File: src/rtl/tft_pwm_pkg.sv
// Shared types and defaults for the multi-channel backlight PWM dimmer.
package tft_pwm_pkg;

   typedef enum logic [0:0] {
      ST_IDLE = 1'b0,
      ST_RAMP = 1'b1
   } ramp_state_e;

   localparam int DEF_CH          = 1;
   localparam int DEF_RES_W       = 4;
   localparam int DEF_PRESC_W     = 15;
   localparam int DEF_PRESC_DIV   = 20000;
   localparam int DEF_STARTUP_CNT = 12288;
   localparam int DEF_RATE_W      = 8;

   // Low bit of channel ch's slice inside a packed per-channel duty bus.
   function automatic int duty_lo(input int ch, input int res_w);
      return ch * res_w;
   endfunction

endpackage

File: src/rtl/tft_pwm_channel.sv
// One PWM channel: target capture, soft-fade ramp FSM and registered compare output.
module tft_pwm_channel
   import tft_pwm_pkg::*;
#(
   parameter int RES_W  = DEF_RES_W,
   parameter int RATE_W = DEF_RATE_W
) (
   input  logic              clk,
   input  logic              nrst,
   input  logic              ready,
   input  logic              boundary,
   input  logic [RES_W-1:0]  phase,
   input  logic              load,
   input  logic [RES_W-1:0]  load_duty,
   input  logic [RATE_W-1:0] ramp_rate,
   output logic              pwm_out,
   output logic [RES_W-1:0]  cur_duty,
   output logic              ramp_busy
);

   localparam logic [RES_W-1:0] DUTY_FULL = {RES_W{1'b1}};
   localparam logic [RES_W-1:0] DUTY_ZERO = {RES_W{1'b0}};

   ramp_state_e       state_r, state_nx_s;
   logic [RES_W-1:0]  target_r, target_nx_s;
   logic [RES_W-1:0]  cur_r, cur_nx_s;
   logic [RATE_W-1:0] cnt_r, cnt_nx_s;
   logic [RATE_W:0]   cnt_inc_s;
   logic              pwm_r, pwm_nx_s;
   logic              busy_s;

   // State and output registers.
   always_ff @(posedge clk or negedge nrst) begin
      if (!nrst) begin
         state_r  <= ST_IDLE;
         target_r <= DUTY_ZERO;
         cur_r    <= DUTY_ZERO;
         cnt_r    <= {RATE_W{1'b0}};
         pwm_r    <= 1'b0;
      end else begin
         state_r  <= state_nx_s;
         target_r <= target_nx_s;
         cur_r    <= cur_nx_s;
         cnt_r    <= cnt_nx_s;
         pwm_r    <= pwm_nx_s;
      end
   end

   // Next-state: a load always wins over a boundary step; steps only move toward the target.
   always_comb begin
      state_nx_s  = state_r;
      target_nx_s = target_r;
      cur_nx_s    = cur_r;
      cnt_nx_s    = cnt_r;
      cnt_inc_s   = {1'b0, cnt_r} + {{RATE_W{1'b0}}, 1'b1};
      if (load) begin
         target_nx_s = load_duty;
         cnt_nx_s    = {RATE_W{1'b0}};
         state_nx_s  = (load_duty != cur_r) ? ST_RAMP : ST_IDLE;
      end else if (boundary && (state_r == ST_RAMP)) begin
         if (ramp_rate == {RATE_W{1'b0}}) begin
            cur_nx_s   = target_r;
            cnt_nx_s   = {RATE_W{1'b0}};
            state_nx_s = ST_IDLE;
         end else if (cnt_inc_s >= {1'b0, ramp_rate}) begin
            cnt_nx_s = {RATE_W{1'b0}};
            if (target_r > cur_r) begin
               cur_nx_s = cur_r + {{(RES_W-1){1'b0}}, 1'b1};
            end else begin
               cur_nx_s = cur_r - {{(RES_W-1){1'b0}}, 1'b1};
            end
            state_nx_s = (cur_nx_s == target_r) ? ST_IDLE : ST_RAMP;
         end else begin
            cnt_nx_s = cnt_inc_s[RATE_W-1:0];
         end
      end else begin
         state_nx_s = state_r;
      end
   end

   // Output decode: full scale is special-cased so the all-ones duty never drops at the last phase.
   always_comb begin
      pwm_nx_s = 1'b0;
      busy_s   = 1'b0;
      if (!ready) begin
         pwm_nx_s = 1'b0;
      end else if (cur_r == DUTY_FULL) begin
         pwm_nx_s = 1'b1;
      end else if (cur_r == DUTY_ZERO) begin
         pwm_nx_s = 1'b0;
      end else begin
         pwm_nx_s = (phase < cur_r);
      end
      case (state_r)
         ST_IDLE: busy_s = 1'b0;
         ST_RAMP: busy_s = 1'b1;
         default: busy_s = 1'b0;
      endcase
   end

   assign pwm_out   = pwm_r;
   assign cur_duty  = cur_r;
   assign ramp_busy = busy_s;

endmodule

File: src/rtl/tft_pwm_dimmer.sv
// Multi-channel backlight PWM: power-up delay, shared prescaler/phase timebase, per-channel ramps.
module tft_pwm_dimmer
   import tft_pwm_pkg::*;
#(
   parameter int CH          = DEF_CH,
   parameter int RES_W       = DEF_RES_W,
   parameter int PRESC_W     = DEF_PRESC_W,
   parameter int PRESC_DIV   = DEF_PRESC_DIV,
   parameter int STARTUP_CNT = DEF_STARTUP_CNT,
   parameter int RATE_W      = DEF_RATE_W
) (
   input  logic                clk,
   input  logic                nrst,
   input  logic [CH*RES_W-1:0] target_duty,
   input  logic [CH-1:0]       target_load,
   input  logic [RATE_W-1:0]   ramp_rate,
   output logic [CH-1:0]       pwm_out,
   output logic [CH*RES_W-1:0] cur_duty,
   output logic [CH-1:0]       ramp_busy,
   output logic                ready,
   output logic                period_tick
);

   localparam int                SU_W       = $clog2(STARTUP_CNT + 1);
   localparam logic [SU_W-1:0]   SU_LAST    = SU_W'(STARTUP_CNT - 1);
   localparam logic [PRESC_W-1:0] PRESC_LAST = PRESC_W'(PRESC_DIV - 1);
   localparam logic [RES_W-1:0]  PHASE_LAST = {RES_W{1'b1}};

   logic [SU_W-1:0]    su_cnt_r;
   logic               ready_r;
   logic [PRESC_W-1:0] presc_cnt_r;
   logic [RES_W-1:0]   phase_r;
   logic               period_tick_r;
   logic               presc_tick_s;
   logic               boundary_s;

   assign presc_tick_s = ready_r && (presc_cnt_r == PRESC_LAST);
   assign boundary_s   = presc_tick_s && (phase_r == PHASE_LAST);

   // Power-up delay; the counter freezes once ready is set.
   always_ff @(posedge clk or negedge nrst) begin
      if (!nrst) begin
         su_cnt_r <= {SU_W{1'b0}};
         ready_r  <= 1'b0;
      end else if (!ready_r) begin
         su_cnt_r <= su_cnt_r + SU_W'(1);
         ready_r  <= (su_cnt_r == SU_LAST);
      end else begin
         su_cnt_r <= su_cnt_r;
         ready_r  <= 1'b1;
      end
   end

   // Prescaler and phase timebase, held at zero until ready.
   always_ff @(posedge clk or negedge nrst) begin
      if (!nrst) begin
         presc_cnt_r   <= {PRESC_W{1'b0}};
         phase_r       <= {RES_W{1'b0}};
         period_tick_r <= 1'b0;
      end else if (!ready_r) begin
         presc_cnt_r   <= {PRESC_W{1'b0}};
         phase_r       <= {RES_W{1'b0}};
         period_tick_r <= 1'b0;
      end else begin
         presc_cnt_r   <= presc_tick_s ? {PRESC_W{1'b0}} : presc_cnt_r + PRESC_W'(1);
         phase_r       <= presc_tick_s ? phase_r + RES_W'(1) : phase_r;
         period_tick_r <= boundary_s;
      end
   end

   for (genvar gi = 0; gi < CH; gi++) begin : g_ch
      tft_pwm_channel #(
         .RES_W  (RES_W),
         .RATE_W (RATE_W)
      ) u_ch (
         .clk       (clk),
         .nrst      (nrst),
         .ready     (ready_r),
         .boundary  (boundary_s),
         .phase     (phase_r),
         .load      (target_load[gi]),
         .load_duty (target_duty[duty_lo(gi, RES_W) +: RES_W]),
         .ramp_rate (ramp_rate),
         .pwm_out   (pwm_out[gi]),
         .cur_duty  (cur_duty[duty_lo(gi, RES_W) +: RES_W]),
         .ramp_busy (ramp_busy[gi])
      );
   end

   assign ready       = ready_r;
   assign period_tick = period_tick_r;

endmodule
File: config.mk
export PLATFORM = ihp-sg13g2
export DESIGN_NAME = tft_pwm_dimmer
export DESIGN_NICKNAME = d
export VERILOG_FILES = /design/src/rtl/tft_pwm_pkg.sv /design/src/rtl/tft_pwm_channel.sv /design/src/rtl/tft_pwm_dimmer.sv
export SDC_FILE = /design/constraint.sdc
export NUM_CORES = 1
export LEC_CHECK = 0
export BUFFER_PORTS_ARGS = -buffer_cell sg13g2_buf_1
export CORE_MARGIN = 24
export CORE_UTILIZATION = 45
export CTS_BUF_LIST = sg13g2_buf_2
export DETAILED_ROUTE_END_ITERATION = 8
export SETUP_SLACK_MARGIN = 0.1
export SLEW_MARGIN = 20
export SYNTH_ARGS = -nofsm -noshare
export SYNTH_HDL_FRONTEND = slang
export SYNTH_SLANG_ARGS = --single-unit
export TNS_END_PERCENT = 50
File: constraint.sdc
create_clock -name clk -period 4 [get_ports clk]
set_clock_uncertainty 0.2 [all_clocks]
set_input_delay 0.6 -clock clk [delete_from_list [all_inputs] [get_ports clk]]
set_output_delay 0.6 -clock clk [all_outputs]
set_load 0.02 [all_outputs]
==> metrics.md, run 1 <==
| Metric | Value |
|---|---|
| Drt total wl | `10200 um` |
| Syn avg cell area | `15.52 um2` |
| Setup TNS | `0 ns` |
| Vias in the first global route | `2875` |
| DP Cell Count | `429` |
| Final #Nets | `455` |
| Fraction of final layout cells sized beyond drive strength 1 | `0.04762` |
| Compound-cell area share of the yosys netlist | `0.1174` |
| Fin. Hold Viols | `0` |
| XOR/XNOR Fraction of Synth Area | `0.09169` |
| RSZ-0062 raised after global routing | `no` |
| Max Cap Viol | `0` |
| Final HPWL DP | `7887 um` |
| CTS tree | `built` |
| Boundary Pins | `23` |
| CTS H-tree depth | `3` |
| Fmax | `450.5 MHz` |
| Clock Path Buffers | `2` |
| Input/output buffers | `22` |
| Fin. max-slew vios | `0` |
| Max-fanout violation count | `0` |
| Wire length of the first global-routing pass | `17010 um` |
| Proportion of netlist area held by the largest area contributor | `0.4100` |
| Number of cell rows | `30` |
| Crit path time final | `2.220 ns` |
| Total global routing overflow | `0` |
| Largest family of logic cells by synthesized area | `simple AND/OR/NAND/NOR gates` |
| Vias | `2917` |
| Rel. slew slack | `0.8213` |
| Area occupied by multi-input gates | `3150 um2` |
| Simple-Gate Fraction of Synth Area | `0.2797` |
| Post-synth top cells | `dfrbpq_1, nand2_1, o21ai_1` |
| Largest cells by area after synthesis | `dfrbpq_1, xnor2_1, buf_8` |
| Die Height | `166.6 um` |
| Largest net degree at the start of global routing | `9` |
| Initial antenna violation count | `0` |
| Drt wl/cell | `23.13 um` |
| Worst Path Required | `3.97 ns` |
| Type of the most critical hold path | `flop to flop` |
| Core ar. | `13440 um2` |
| Mux contribution to synthesized area | `0.008596` |
| Post-route ant nets | `0` |
| Fin cells | `441` |
| Via density | `6.615` |
| Die W | `166.6 um` |
| Most common cell in the netlist | `dfrbpq_1` |
| Crit share post-route | `0.5550` |
| Setup-failing EPs final | `0` |
| Clock Latency Late Sink | `0.28 ns` |
| Syn nets | `423` |
| Netlist Area Pre-Place | `6332 um2` |
| Number of post-CTS setup repair buffers | `0` |
| Hold Slack | `0.08697 ns` |
| Clock sinks | `53` |
| Worst-margin pin slew | `0.4481 ns` |
| Filler Cell Count | `811` |
| Starting Density | `0.4710` |
| Area occupied by registers | `2596 um2` |
| Fin util | `0.4710` |
| Synthesized flop and latch total | `53` |
| Startpoint types | `flop` |
| Aggregate global-route resource usage | `0.05064` |
| Root Driver | `buf_2` |
| Clock transition at path regs | `0.08 ns` |
| DRT iter0 DRCs | `209` |
| CP Class | `flop to flop` |
| Status | `finished clean` |
| DRC violations left | `0` |
| Die area | `27760 um2` |
| Leading area contributor after synthesis | `dfrbpq_1` |
| Mapped Cells | `408` |
| Taps Inserted | `0` |
| Ys flop type | `dfrbpq_1` |
| Area grow syn2layout | `0.00006317%` |
| CP arrival | `2.19 ns` |
| Power density cells | `151.1 nW/um2` |
| Register area share after synthesis | `0.4100` |
| Worst VDD drop | `1.570 mV` |
| GP Congestion | `0.4825` |
| CP Max Fanout | `8` |
| # resized after CTS | `0` |
| CTS Buf Count | `9` |
| Antenna diodes | `0` |
| Yosys warns | `1` |
| Hold-fix buffers, CTS | `0` |
| Leakage | `465.6 nW` |
| DRT Pass-1 Iters | `4` |
| Count of different cell masters after synthesis | `37` |
| Critical path endpoint category | `flop` |
-- stage by stage --
stage               worst slack [ns]  power (mW)  cell area [um2]
global route                   1.636      0.9885             6332
global placement               1.734      0.8118             6234
finish                         1.780      0.9565             6332
CTS                            1.802      0.9605             6332
detailed placement             1.683      0.8133             6234
floorplan                      2.034      0.7950             6332
-- placed cells by master, fill, tap and decap left out --
cell type,count
or2_1,2
nor2_2,2
a21oi_2,2
o21ai_1,33
or3_1,1
and4_1,4
nor4_1,8
and3_1,3
nand3_1,18
nor2b_1,17
a21oi_1,13
inv_2,1
xor2_1,13
nand2_1,35
or4_2,1
xnor2_1,27
nand3b_1,4
buf_1,49
nor4_2,2
or4_1,4
dfrbpq_1,53
a221oi_1,11
nor3_1,17
nand4_1,15
inv_1,26
nor3_2,1
a21o_1,4
and2_1,14
mux2_1,3
nand2b_2,1
nor2_1,26
or2_2,2
buf_2,9
a22oi_1,8
nand2b_1,12
-- sequential cells by signal, summed over array words and instances, names as in the netlist, 4 cells and up --
register            flops
presc_cnt_r            15
su_cnt_r               14
g_ch.u_ch.cnt_r         8
g_ch.u_ch.cur_duty      4
g_ch.u_ch.target_r      4
phase_r                 4
-- metal layers --
metal   vias up  track usage  wire length (um)
Metal1     1512            -                 -
Metal5        -            0                 0
Metal3       57      0.08225              4502
Metal2     1348       0.1249              5489
Metal4        0            0               208
-- cells by family (layout without fill, tap and decap cells) --
logic type | Yosys count | in the layout
AO/OA/AOI/OAI | 71 | 71
XOR/XNOR | 40 | 40
buffers and inverters | 52 | 85
flip-flops | 53 | 53
multiplexers | 3 | 3
AND/OR/NAND/NOR | 189 | 189
-- worst max-delay path: stages, from the launching register on --
cell and delay (ns):
dfrbpq_1 0.24, buf_1 0.16, nand4_1 0.31, buf_1 0.18, nor2_1 0.18, a221oi_1 0.15
and4_1 0.13, a221oi_1 0.17, buf_1 0.20, or4_1 0.13, nand3b_1 0.07
-- path summary, 6_finish.rpt --
path,slack [ns],start,cells after the start,end
min,0.09,su_cnt_r[9]$_DFFE_PN0N_,1,su_cnt_r[9]$_DFFE_PN0N_
max reg2reg,1.78,g_ch[0].u_ch.cnt_r[1]$_DFFE_PN0P_,10,g_ch[0].u_ch.cur_duty[0]$_DFFE_PN0P_
min reg2reg,0.09,su_cnt_r[9]$_DFFE_PN0N_,1,su_cnt_r[9]$_DFFE_PN0N_
min in group asynchronous,0.45,nrst,1,su_cnt_r[12]$_DFFE_PN0N_
max,1.78,g_ch[0].u_ch.cnt_r[1]$_DFFE_PN0P_,10,g_ch[0].u_ch.cur_duty[0]$_DFFE_PN0P_
max in group asynchronous,2.42,nrst,4,g_ch[0].u_ch.target_r[0]$_DFFE_PN0P_
-- power breakdown --
part / switching [mW] / internal (mW)
combinational: 0.0473 / 0.0268
sequential: 0.0110 / 0.713
clock: 0.110 / 0.0471
-- layout make-up --
class | count | share of cell area
clock inverters | 3 | 0.002579
repair buffers | 49 | 0.05616
flip-flops and latches | 53 | 0.4100
multi-input cells | 303 | 0.4974
clock buffers | 9 | 0.01289
inverters | 24 | 0.02092
Note: power is estimated with default switching activity, not from simulation.
==> inputs of run 2 (changes only) <==
- clock period: 4 -> 2.2 ns (I/O delays scaled with it)
==> run 2 against run 1 <==
Against the previous run:
- wire length shrank 1.2%
- worst setup slack lost 1.5 ns
- sequential share of layout area shrank 0.22 points
==> metrics.md, run 2 (same netlist as run 1, synthesis figures left out) <==
| Metric | Value |
|---|---|
| Status | `finished clean` |
| CP arrival | `1.90 ns` |
| Buf/Inv on CP | `4` |
| Max-fanout violation count | `0` |
| Boundary Pins | `23` |
| Via density | `6.479` |
| Min-delay src | `target_duty[2]` |
| DRT Pass-1 Iters | `4` |
| Max Cap Viol | `0` |
| Worst Path Required | `2.15 ns` |
| Vias | `2883` |
| Fin. Hold Viols | `0` |
| Total global routing overflow | `0` |
| Drt wl/cell | `22.64 um` |
| Clock Latency Late Sink | `0.27 ns` |
| Place WS | `0.1641 ns` |
| Setup TNS | `0 ns` |
| Critical-path top delay cell | `dfrbpq_1` |
| Final worst setup slack | `0.2458 ns` |
| Max reg flops | `15` |
| GP Congestion | `0.4851` |
| Number of cell rows | `30` |
| Fraction of final layout cells sized beyond drive strength 1 | `0.05169` |
| Power density cells | `272.7 nW/um2` |
| Type of the most critical hold path | `primary input to flop` |
| Crit-path cells | `buf_1 > nand4_1 > buf_1 > o21ai_1 > a22oi_1 > nor3_1 > a221oi_1 > buf_2 > buf_1 > nor2_2 > a22oi_1` |
| Clock transition at path regs | `0.08 ns` |
| Top Registers | `presc_cnt_r x15, su_cnt_r x14, g_ch.u_ch.cnt_r x8` |
| Wire length of the first global-routing pass | `17150 um` |
| Die Height | `166.6 um` |
| Clock Path Buffers | `2` |
| Starting Density | `0.4710` |
| Area grow syn2layout | `0.5444%` |
| Initial antenna violation count | `0` |
| Die area | `27760 um2` |
| Vias in the first global route | `2891` |
| Fin. max-slew vios | `0` |
| Final HPWL DP | `7871 um` |
| Antenna diodes | `0` |
| RSZ-0062 raised after global routing | `yes` |
| Die W | `166.6 um` |
| CP Max Fanout | `8` |
| DRC violations left | `0` |
| Crit share post-route | `0.8883` |
| FF-to-FF End | `g_ch[0].u_ch.cur_duty[1]$_DFFE_PN0P_` |
| Fmax | `511.7 MHz` |
| Final #Nets | `459` |
| Largest net degree at the start of global routing | `9` |
| Commonest non-fill, non-tap cells in the layout | `dfrbpq_1, buf_1, nand2_1, o21ai_1, xnor2_1` |
| Core ar. | `13440 um2` |
| Critical path endpoint category | `flop` |
| Drt total wl | `10070 um` |
| Most flops, register | `presc_cnt_r` |
| Worst-margin pin slew | `0.3051 ns` |
| Worst hold endpoint | `g_ch[0].u_ch.target_r[2]$_DFFE_PN0P_` |
| DRT iter0 DRCs | `301` |
| Worst R2R Start | `g_ch[0].u_ch.cnt_r[0]$_DFFE_PN0P_` |
| Rel. slew slack | `0.8783` |
| Input/output buffers | `22` |
| Crit path time final | `1.954 ns` |
| CP Class | `flop to flop` |
| Leakage | `461.1 nW` |
| Critical path's top delay family | `buffers and inverters` |
| Design area | `6367 um2` |
| Setup-failing EPs final | `0` |
| Root Driver | `buf_2` |
| CTS Buf Count | `9` |
| Worst VDD drop | `2.838 mV` |
| Startpoint types | `flop` |
| Worst Reg2Reg Path Length in Cells | `11` |
| CTS H-tree depth | `3` |
| Clock sinks | `53` |
| Most used cell, CP | `buf_1` |
| Hold path cells | `3` |
| Taps Inserted | `0` |
| Aggregate global-route resource usage | `0.05057` |
| CTS tree | `built` |
| CP max stage delay | `0.26 ns` |
| Most common cell after layout, fill and taps aside | `dfrbpq_1` |
| Reg2reg setup slack | `0.25 ns` |
| Post-route ant nets | `0` |
| Placed instance area | `6263 um2` |
-- run 2: cell types whose count changed in the layout (fill, tap and decap cells not counted), sizes merged --
| cell | delta |
|---|---|
| buf | +4 |
-- run 2: metal layers --
| layer | GRT usage | vias up | wire [um] |
|---|---|---|---|
| Metal5 | 0 | - | 0 |
| Metal4 | 0.0006383 | 0 | 234 |
| Metal3 | 0.07731 | 80 | 4219 |
| Metal2 | 0.1304 | 1282 | 5620 |
| Metal1 | - | 1521 | - |
-- run 2: cell type report --
cell class | count | area (um2)
clock buffers | 9 | 81.65
repair buffers | 53 | 386.5
inverters | 24 | 132.5
clock inverters | 3 | 16.33
fillers | 825 | 7078
multi-input cells | 303 | 3153
flip-flops and latches | 53 | 2596
-- run 2: worst max path at each step --
| stage | from | to | slack (ns) | cells after the start |
|---|---|---|---|---|
| 6_report | g_ch[0].u_ch.cnt_r[0]$_DFFE_PN0P_ | g_ch[0].u_ch.cur_duty[1]$_DFFE_PN0P_ | 0.25 | 11 |
| 5_1_grt | g_ch[0].u_ch.cnt_r[2]$_DFFE_PN0P_ | g_ch[0].u_ch.cur_duty[2]$_DFFE_PN0P_ | 0.09 | 10 |
| 2_1_floorplan | presc_cnt_r[0]$_DFF_PN0_ | g_ch[0].u_ch.cur_duty[0]$_DFFE_PN0P_ | 0.49 | 9 |
| 3_5_place_dp | ramp_rate[1] | g_ch[0].u_ch.cur_duty[3]$_DFFE_PN0P_ | 0.16 | 10 |
| 3_3_place_gp | ramp_rate[1] | g_ch[0].u_ch.cur_duty[1]$_DFFE_PN0P_ | 0.22 | 10 |
| 4_1_cts | g_ch[0].u_ch.cnt_r[2]$_DFFE_PN0P_ | g_ch[0].u_ch.cur_duty[3]$_DFFE_PN0P_ | 0.25 | 10 |
-- run 2: through the flow --
step / hold WS [ns] / power (mW) / std cells / utilization
detailed placement: 0.07180 / 1.479 / 433 / 0.4659
finish: 0.04056 / 1.736 / 445 / 0.4735
global placement: 0.06993 / 1.477 / 433 / 0.4659
global route: 0.01353 / 1.798 / 445 / 0.4735
floorplan: 0.05835 / 1.445 / 408 / -
CTS: 0.02658 / 1.746 / 445 / 0.4731
-- run 2: what timing repair did --
action                                  CTS  global route
hold buffers                              0             0
setup buffers                             0             0
endpoints found under the setup margin    0             7
gates resized for setup                   0             2
-- run 2: power breakdown --
group          total, mW  internal (mW)  switching (mW)
logic              0.135         0.0496          0.0849
clock network      0.283         0.0857           0.197
registers           1.32           1.30          0.0212
total               1.74           1.43           0.303
-- run 2: worst min-delay path: cells and delay by family --
family / cells / cell delay [ns]
compound gates: 1 / 0.04
buf+inv: 1 / 0.07
simple gates: 1 / 0.04
==> inputs of run 3 (changes only) <==
- CORE_UTILIZATION: 45 -> 40
==> run 3 against run 2 <==
Against the previous run:
- largest power group unchanged
- largest cell class unchanged
- sequential power hardly changed
- critical endpoint is now g_ch[0].u_ch.cur_duty[0]$_DFFE_PN0P_
- flip-flop and latch count stayed put
- final cell count is 0.45% higher
- first-iteration DRC count is 14% lower
==> metrics.md, run 3 (same netlist as run 1, synthesis figures left out) <==
| Metric | Value |
|---|---|
| Leakage | `568.2 nW` |
| Fin. max-slew vios | `0` |
| Die W | `173.8 um` |
| Metal2 track demand over resource | `0.1175` |
| Boundary Pins | `23` |
| Max-fanout violation count | `0` |
| Final worst setup slack | `0.2635 ns` |
| Total global routing overflow | `0` |
| Fmax | `516.4 MHz` |
| CP Max Fanout | `8` |
| CP max stage delay | `0.27 ns` |
| DRC violations left | `0` |
| Critical path endpoint category | `flop` |
| Taps Inserted | `0` |
| Max Cap Viol | `0` |
| Area occupied by multi-input gates | `3150 um2` |
| Clock Latency Late Sink | `0.27 ns` |
| DRT iter0 DRCs | `259` |
| CP arrival | `1.88 ns` |
| Clock transition at path regs | `0.08 ns` |
| Drt total wl | `10380 um` |
| Power density cells | `272.3 nW/um2` |
| Largest net degree at the start of global routing | `9` |
| DRT Pass-1 Iters | `4` |
| Area grow syn2layout | `0.8309%` |
| Crit share post-route | `0.8802` |
| Place WS | `0.1354 ns` |
| Rel. slew slack | `0.8739` |
| Design area | `6385 um2` |
| Filler Cell Count | `961` |
| Fraction of final layout cells sized beyond drive strength 1 | `0.05145` |
| Root Driver | `buf_2` |
| Die area | `30210 um2` |
| Most flops, register | `presc_cnt_r` |
| Metal2 WL | `5696 um` |
| Worst-margin pin slew | `0.3162 ns` |
| Drt wl/cell | `23.21 um` |
| Buf/Inv on CP | `3` |
| Wire length of the first global-routing pass | `17320 um` |
| Routed Metal4 length | `176 um` |
| Vias in the first global route | `2930` |
| Area occupied by registers | `2596 um2` |
| Aggregate global-route resource usage | `0.04668` |
| CTS H-tree depth | `3` |
| Setup-failing EPs final | `0` |
| Commonest non-fill, non-tap cells in the layout | `dfrbpq_1, buf_1, nand2_1, o21ai_1, xnor2_1` |
| RSZ-0062 raised after global routing | `no` |
| Clk network pwr share | `0.165` |
| Number of cell rows | `32` |
| Die Height | `173.8 um` |
| Routing usage on Metal3 | `0.07394` |
| Final HPWL DP | `8030 um` |
| Max reg flops | `15` |
| Switching share of power | `0.1760` |
| Final #Nets | `461` |
| NetSw | `306.0 uW` |
| Core ar. | `15210 um2` |
| Critical path's top delay family | `simple AND/OR/NAND/NOR gates` |
| Worst Path Required | `2.15 ns` |
| Register share of total power | `0.758` |
| Type of the most critical hold path | `primary input to flop` |
| GP Congestion | `0.4892` |
| Crit-path cells | `and4_1 > buf_1 > a21oi_1 > a221oi_1 > and4_1 > a221oi_1 > buf_2 > buf_1 > nor3_1 > nand3b_1` |
| Placed instance area | `6263 um2` |
| Post-route ant nets | `0` |
| Metal3 wirelength from detailed routing | `4504 um` |
| Worst VDD drop | `4.057 mV` |
| Input/output buffers | `22` |
| Crit path time final | `1.936 ns` |
| Status | `finished clean` |
| Total power | `1.738 mW` |
| CP Class | `flop to flop` |
| Clock Path Buffers | `2` |
| Fin. Hold Viols | `0` |
| Via density | `6.609` |
| Critical-path top delay cell | `and4_1` |
| Startpoint types | `flop` |
| Vias | `2954` |
| Setup TNS | `0 ns` |
| Comb pwr share | `0.077` |
| Top Registers | `presc_cnt_r x15, su_cnt_r x14, g_ch.u_ch.cnt_r x8` |
| Clock sinks | `53` |
| Internal | `1.432 mW` |
| Routing usage on Metal4 | `0` |
| CTS tree | `built` |
| Antenna diodes | `0` |
| Initial antenna violation count | `0` |
| Global routing's busiest layer | `Metal2` |
| Starting Density | `0.4163` |
| CTS Buf Count | `9` |
[run 3: changes by cell type in the layout (fill, tap and decap cells not counted)]
cell,previous run,this run
buf_1,52,53
nor2b_1,16,17
buf_4,0,1
nor2b_2,1,0
[run 3: power by group through the flow]
stage                     combinational, mW  clock, mW  sequential (mW)
after floorplan                       0.111          0             1.33
after global placement                0.130          0             1.35
after detailed placement              0.132          0             1.35
after CTS                             0.133      0.297             1.32
after global routing                  0.150      0.324             1.32
final                                 0.134      0.287             1.32
[run 3: area by class of cell]
| class | instances | share of cell area |
|---|---|---|
| Sequential cell | 53 | 0.4067 |
| Multi-Input combinational cell | 303 | 0.4933 |
| Timing Repair Buffer | 55 | 0.06394 |
| Clock inverter | 3 | 0.002558 |
| Inverter | 24 | 0.02074 |
| Clock buffer | 9 | 0.01279 |
[run 3: path summary, 6_finish.rpt]
kind | end | from | cells past startpoint | slack (ns)
min | g_ch[0].u_ch.target_r[1]$_DFFE_PN0P_ | target_duty[1] | 3 | 0.03
min in group asynchronous | su_cnt_r[6]$_DFFE_PN0N_ | nrst | 1 | 0.09
max reg2reg | g_ch[0].u_ch.cur_duty[0]$_DFFE_PN0P_ | g_ch[0].u_ch.cnt_r[3]$_DFFE_PN0P_ | 10 | 0.26
max in group asynchronous | g_ch[0].u_ch.cnt_r[4]$_DFFE_PN0P_ | nrst | 3 | 1.17
max | g_ch[0].u_ch.cur_duty[0]$_DFFE_PN0P_ | g_ch[0].u_ch.cnt_r[3]$_DFFE_PN0P_ | 10 | 0.26
min reg2reg | su_cnt_r[1]$_DFFE_PN0N_ | su_cnt_r[1]$_DFFE_PN0N_ | 1 | 0.09
[run 3: repair_timing]
| action | CTS | global route |
|---|---|---|
| hold buffers | 0 | 0 |
| gates resized for setup | 0 | 1 |
| setup buffers | 0 | 2 |
| setup endpoints to repair | 0 | 1 |
[run 3: metrics by stage]
| stage | hold WS, ns | util | cells |
|---|---|---|---|
| after floorplan | 0.05835 | - | 408 |
| after global placement | 0.07075 | 0.4117 | 433 |
| after detailed placement | 0.07247 | 0.4117 | 433 |
| after CTS | 0.02256 | 0.4182 | 445 |
| after global routing | 0.01543 | 0.4197 | 447 |
| final | 0.03449 | 0.4197 | 447 |
[run 3: worst reg2reg max path, stage by stage (launching register included)]
cell and delay, ns:
dfrbpq_1 0.25, and4_1 0.27, buf_1 0.16, a21oi_1 0.09, a221oi_1 0.15, and4_1 0.22, a221oi_1 0.08, buf_2 0.13
buf_1 0.09, nor3_1 0.10, nand3b_1 0.09
[run 3: routing by layer]
layer | vias up | share of wire
Metal1 | 1528 | -
Metal2 | 1381 | 0.55
Metal3 | 45 | 0.43
Metal4 | 0 | 0.017
Metal5 | - | 0
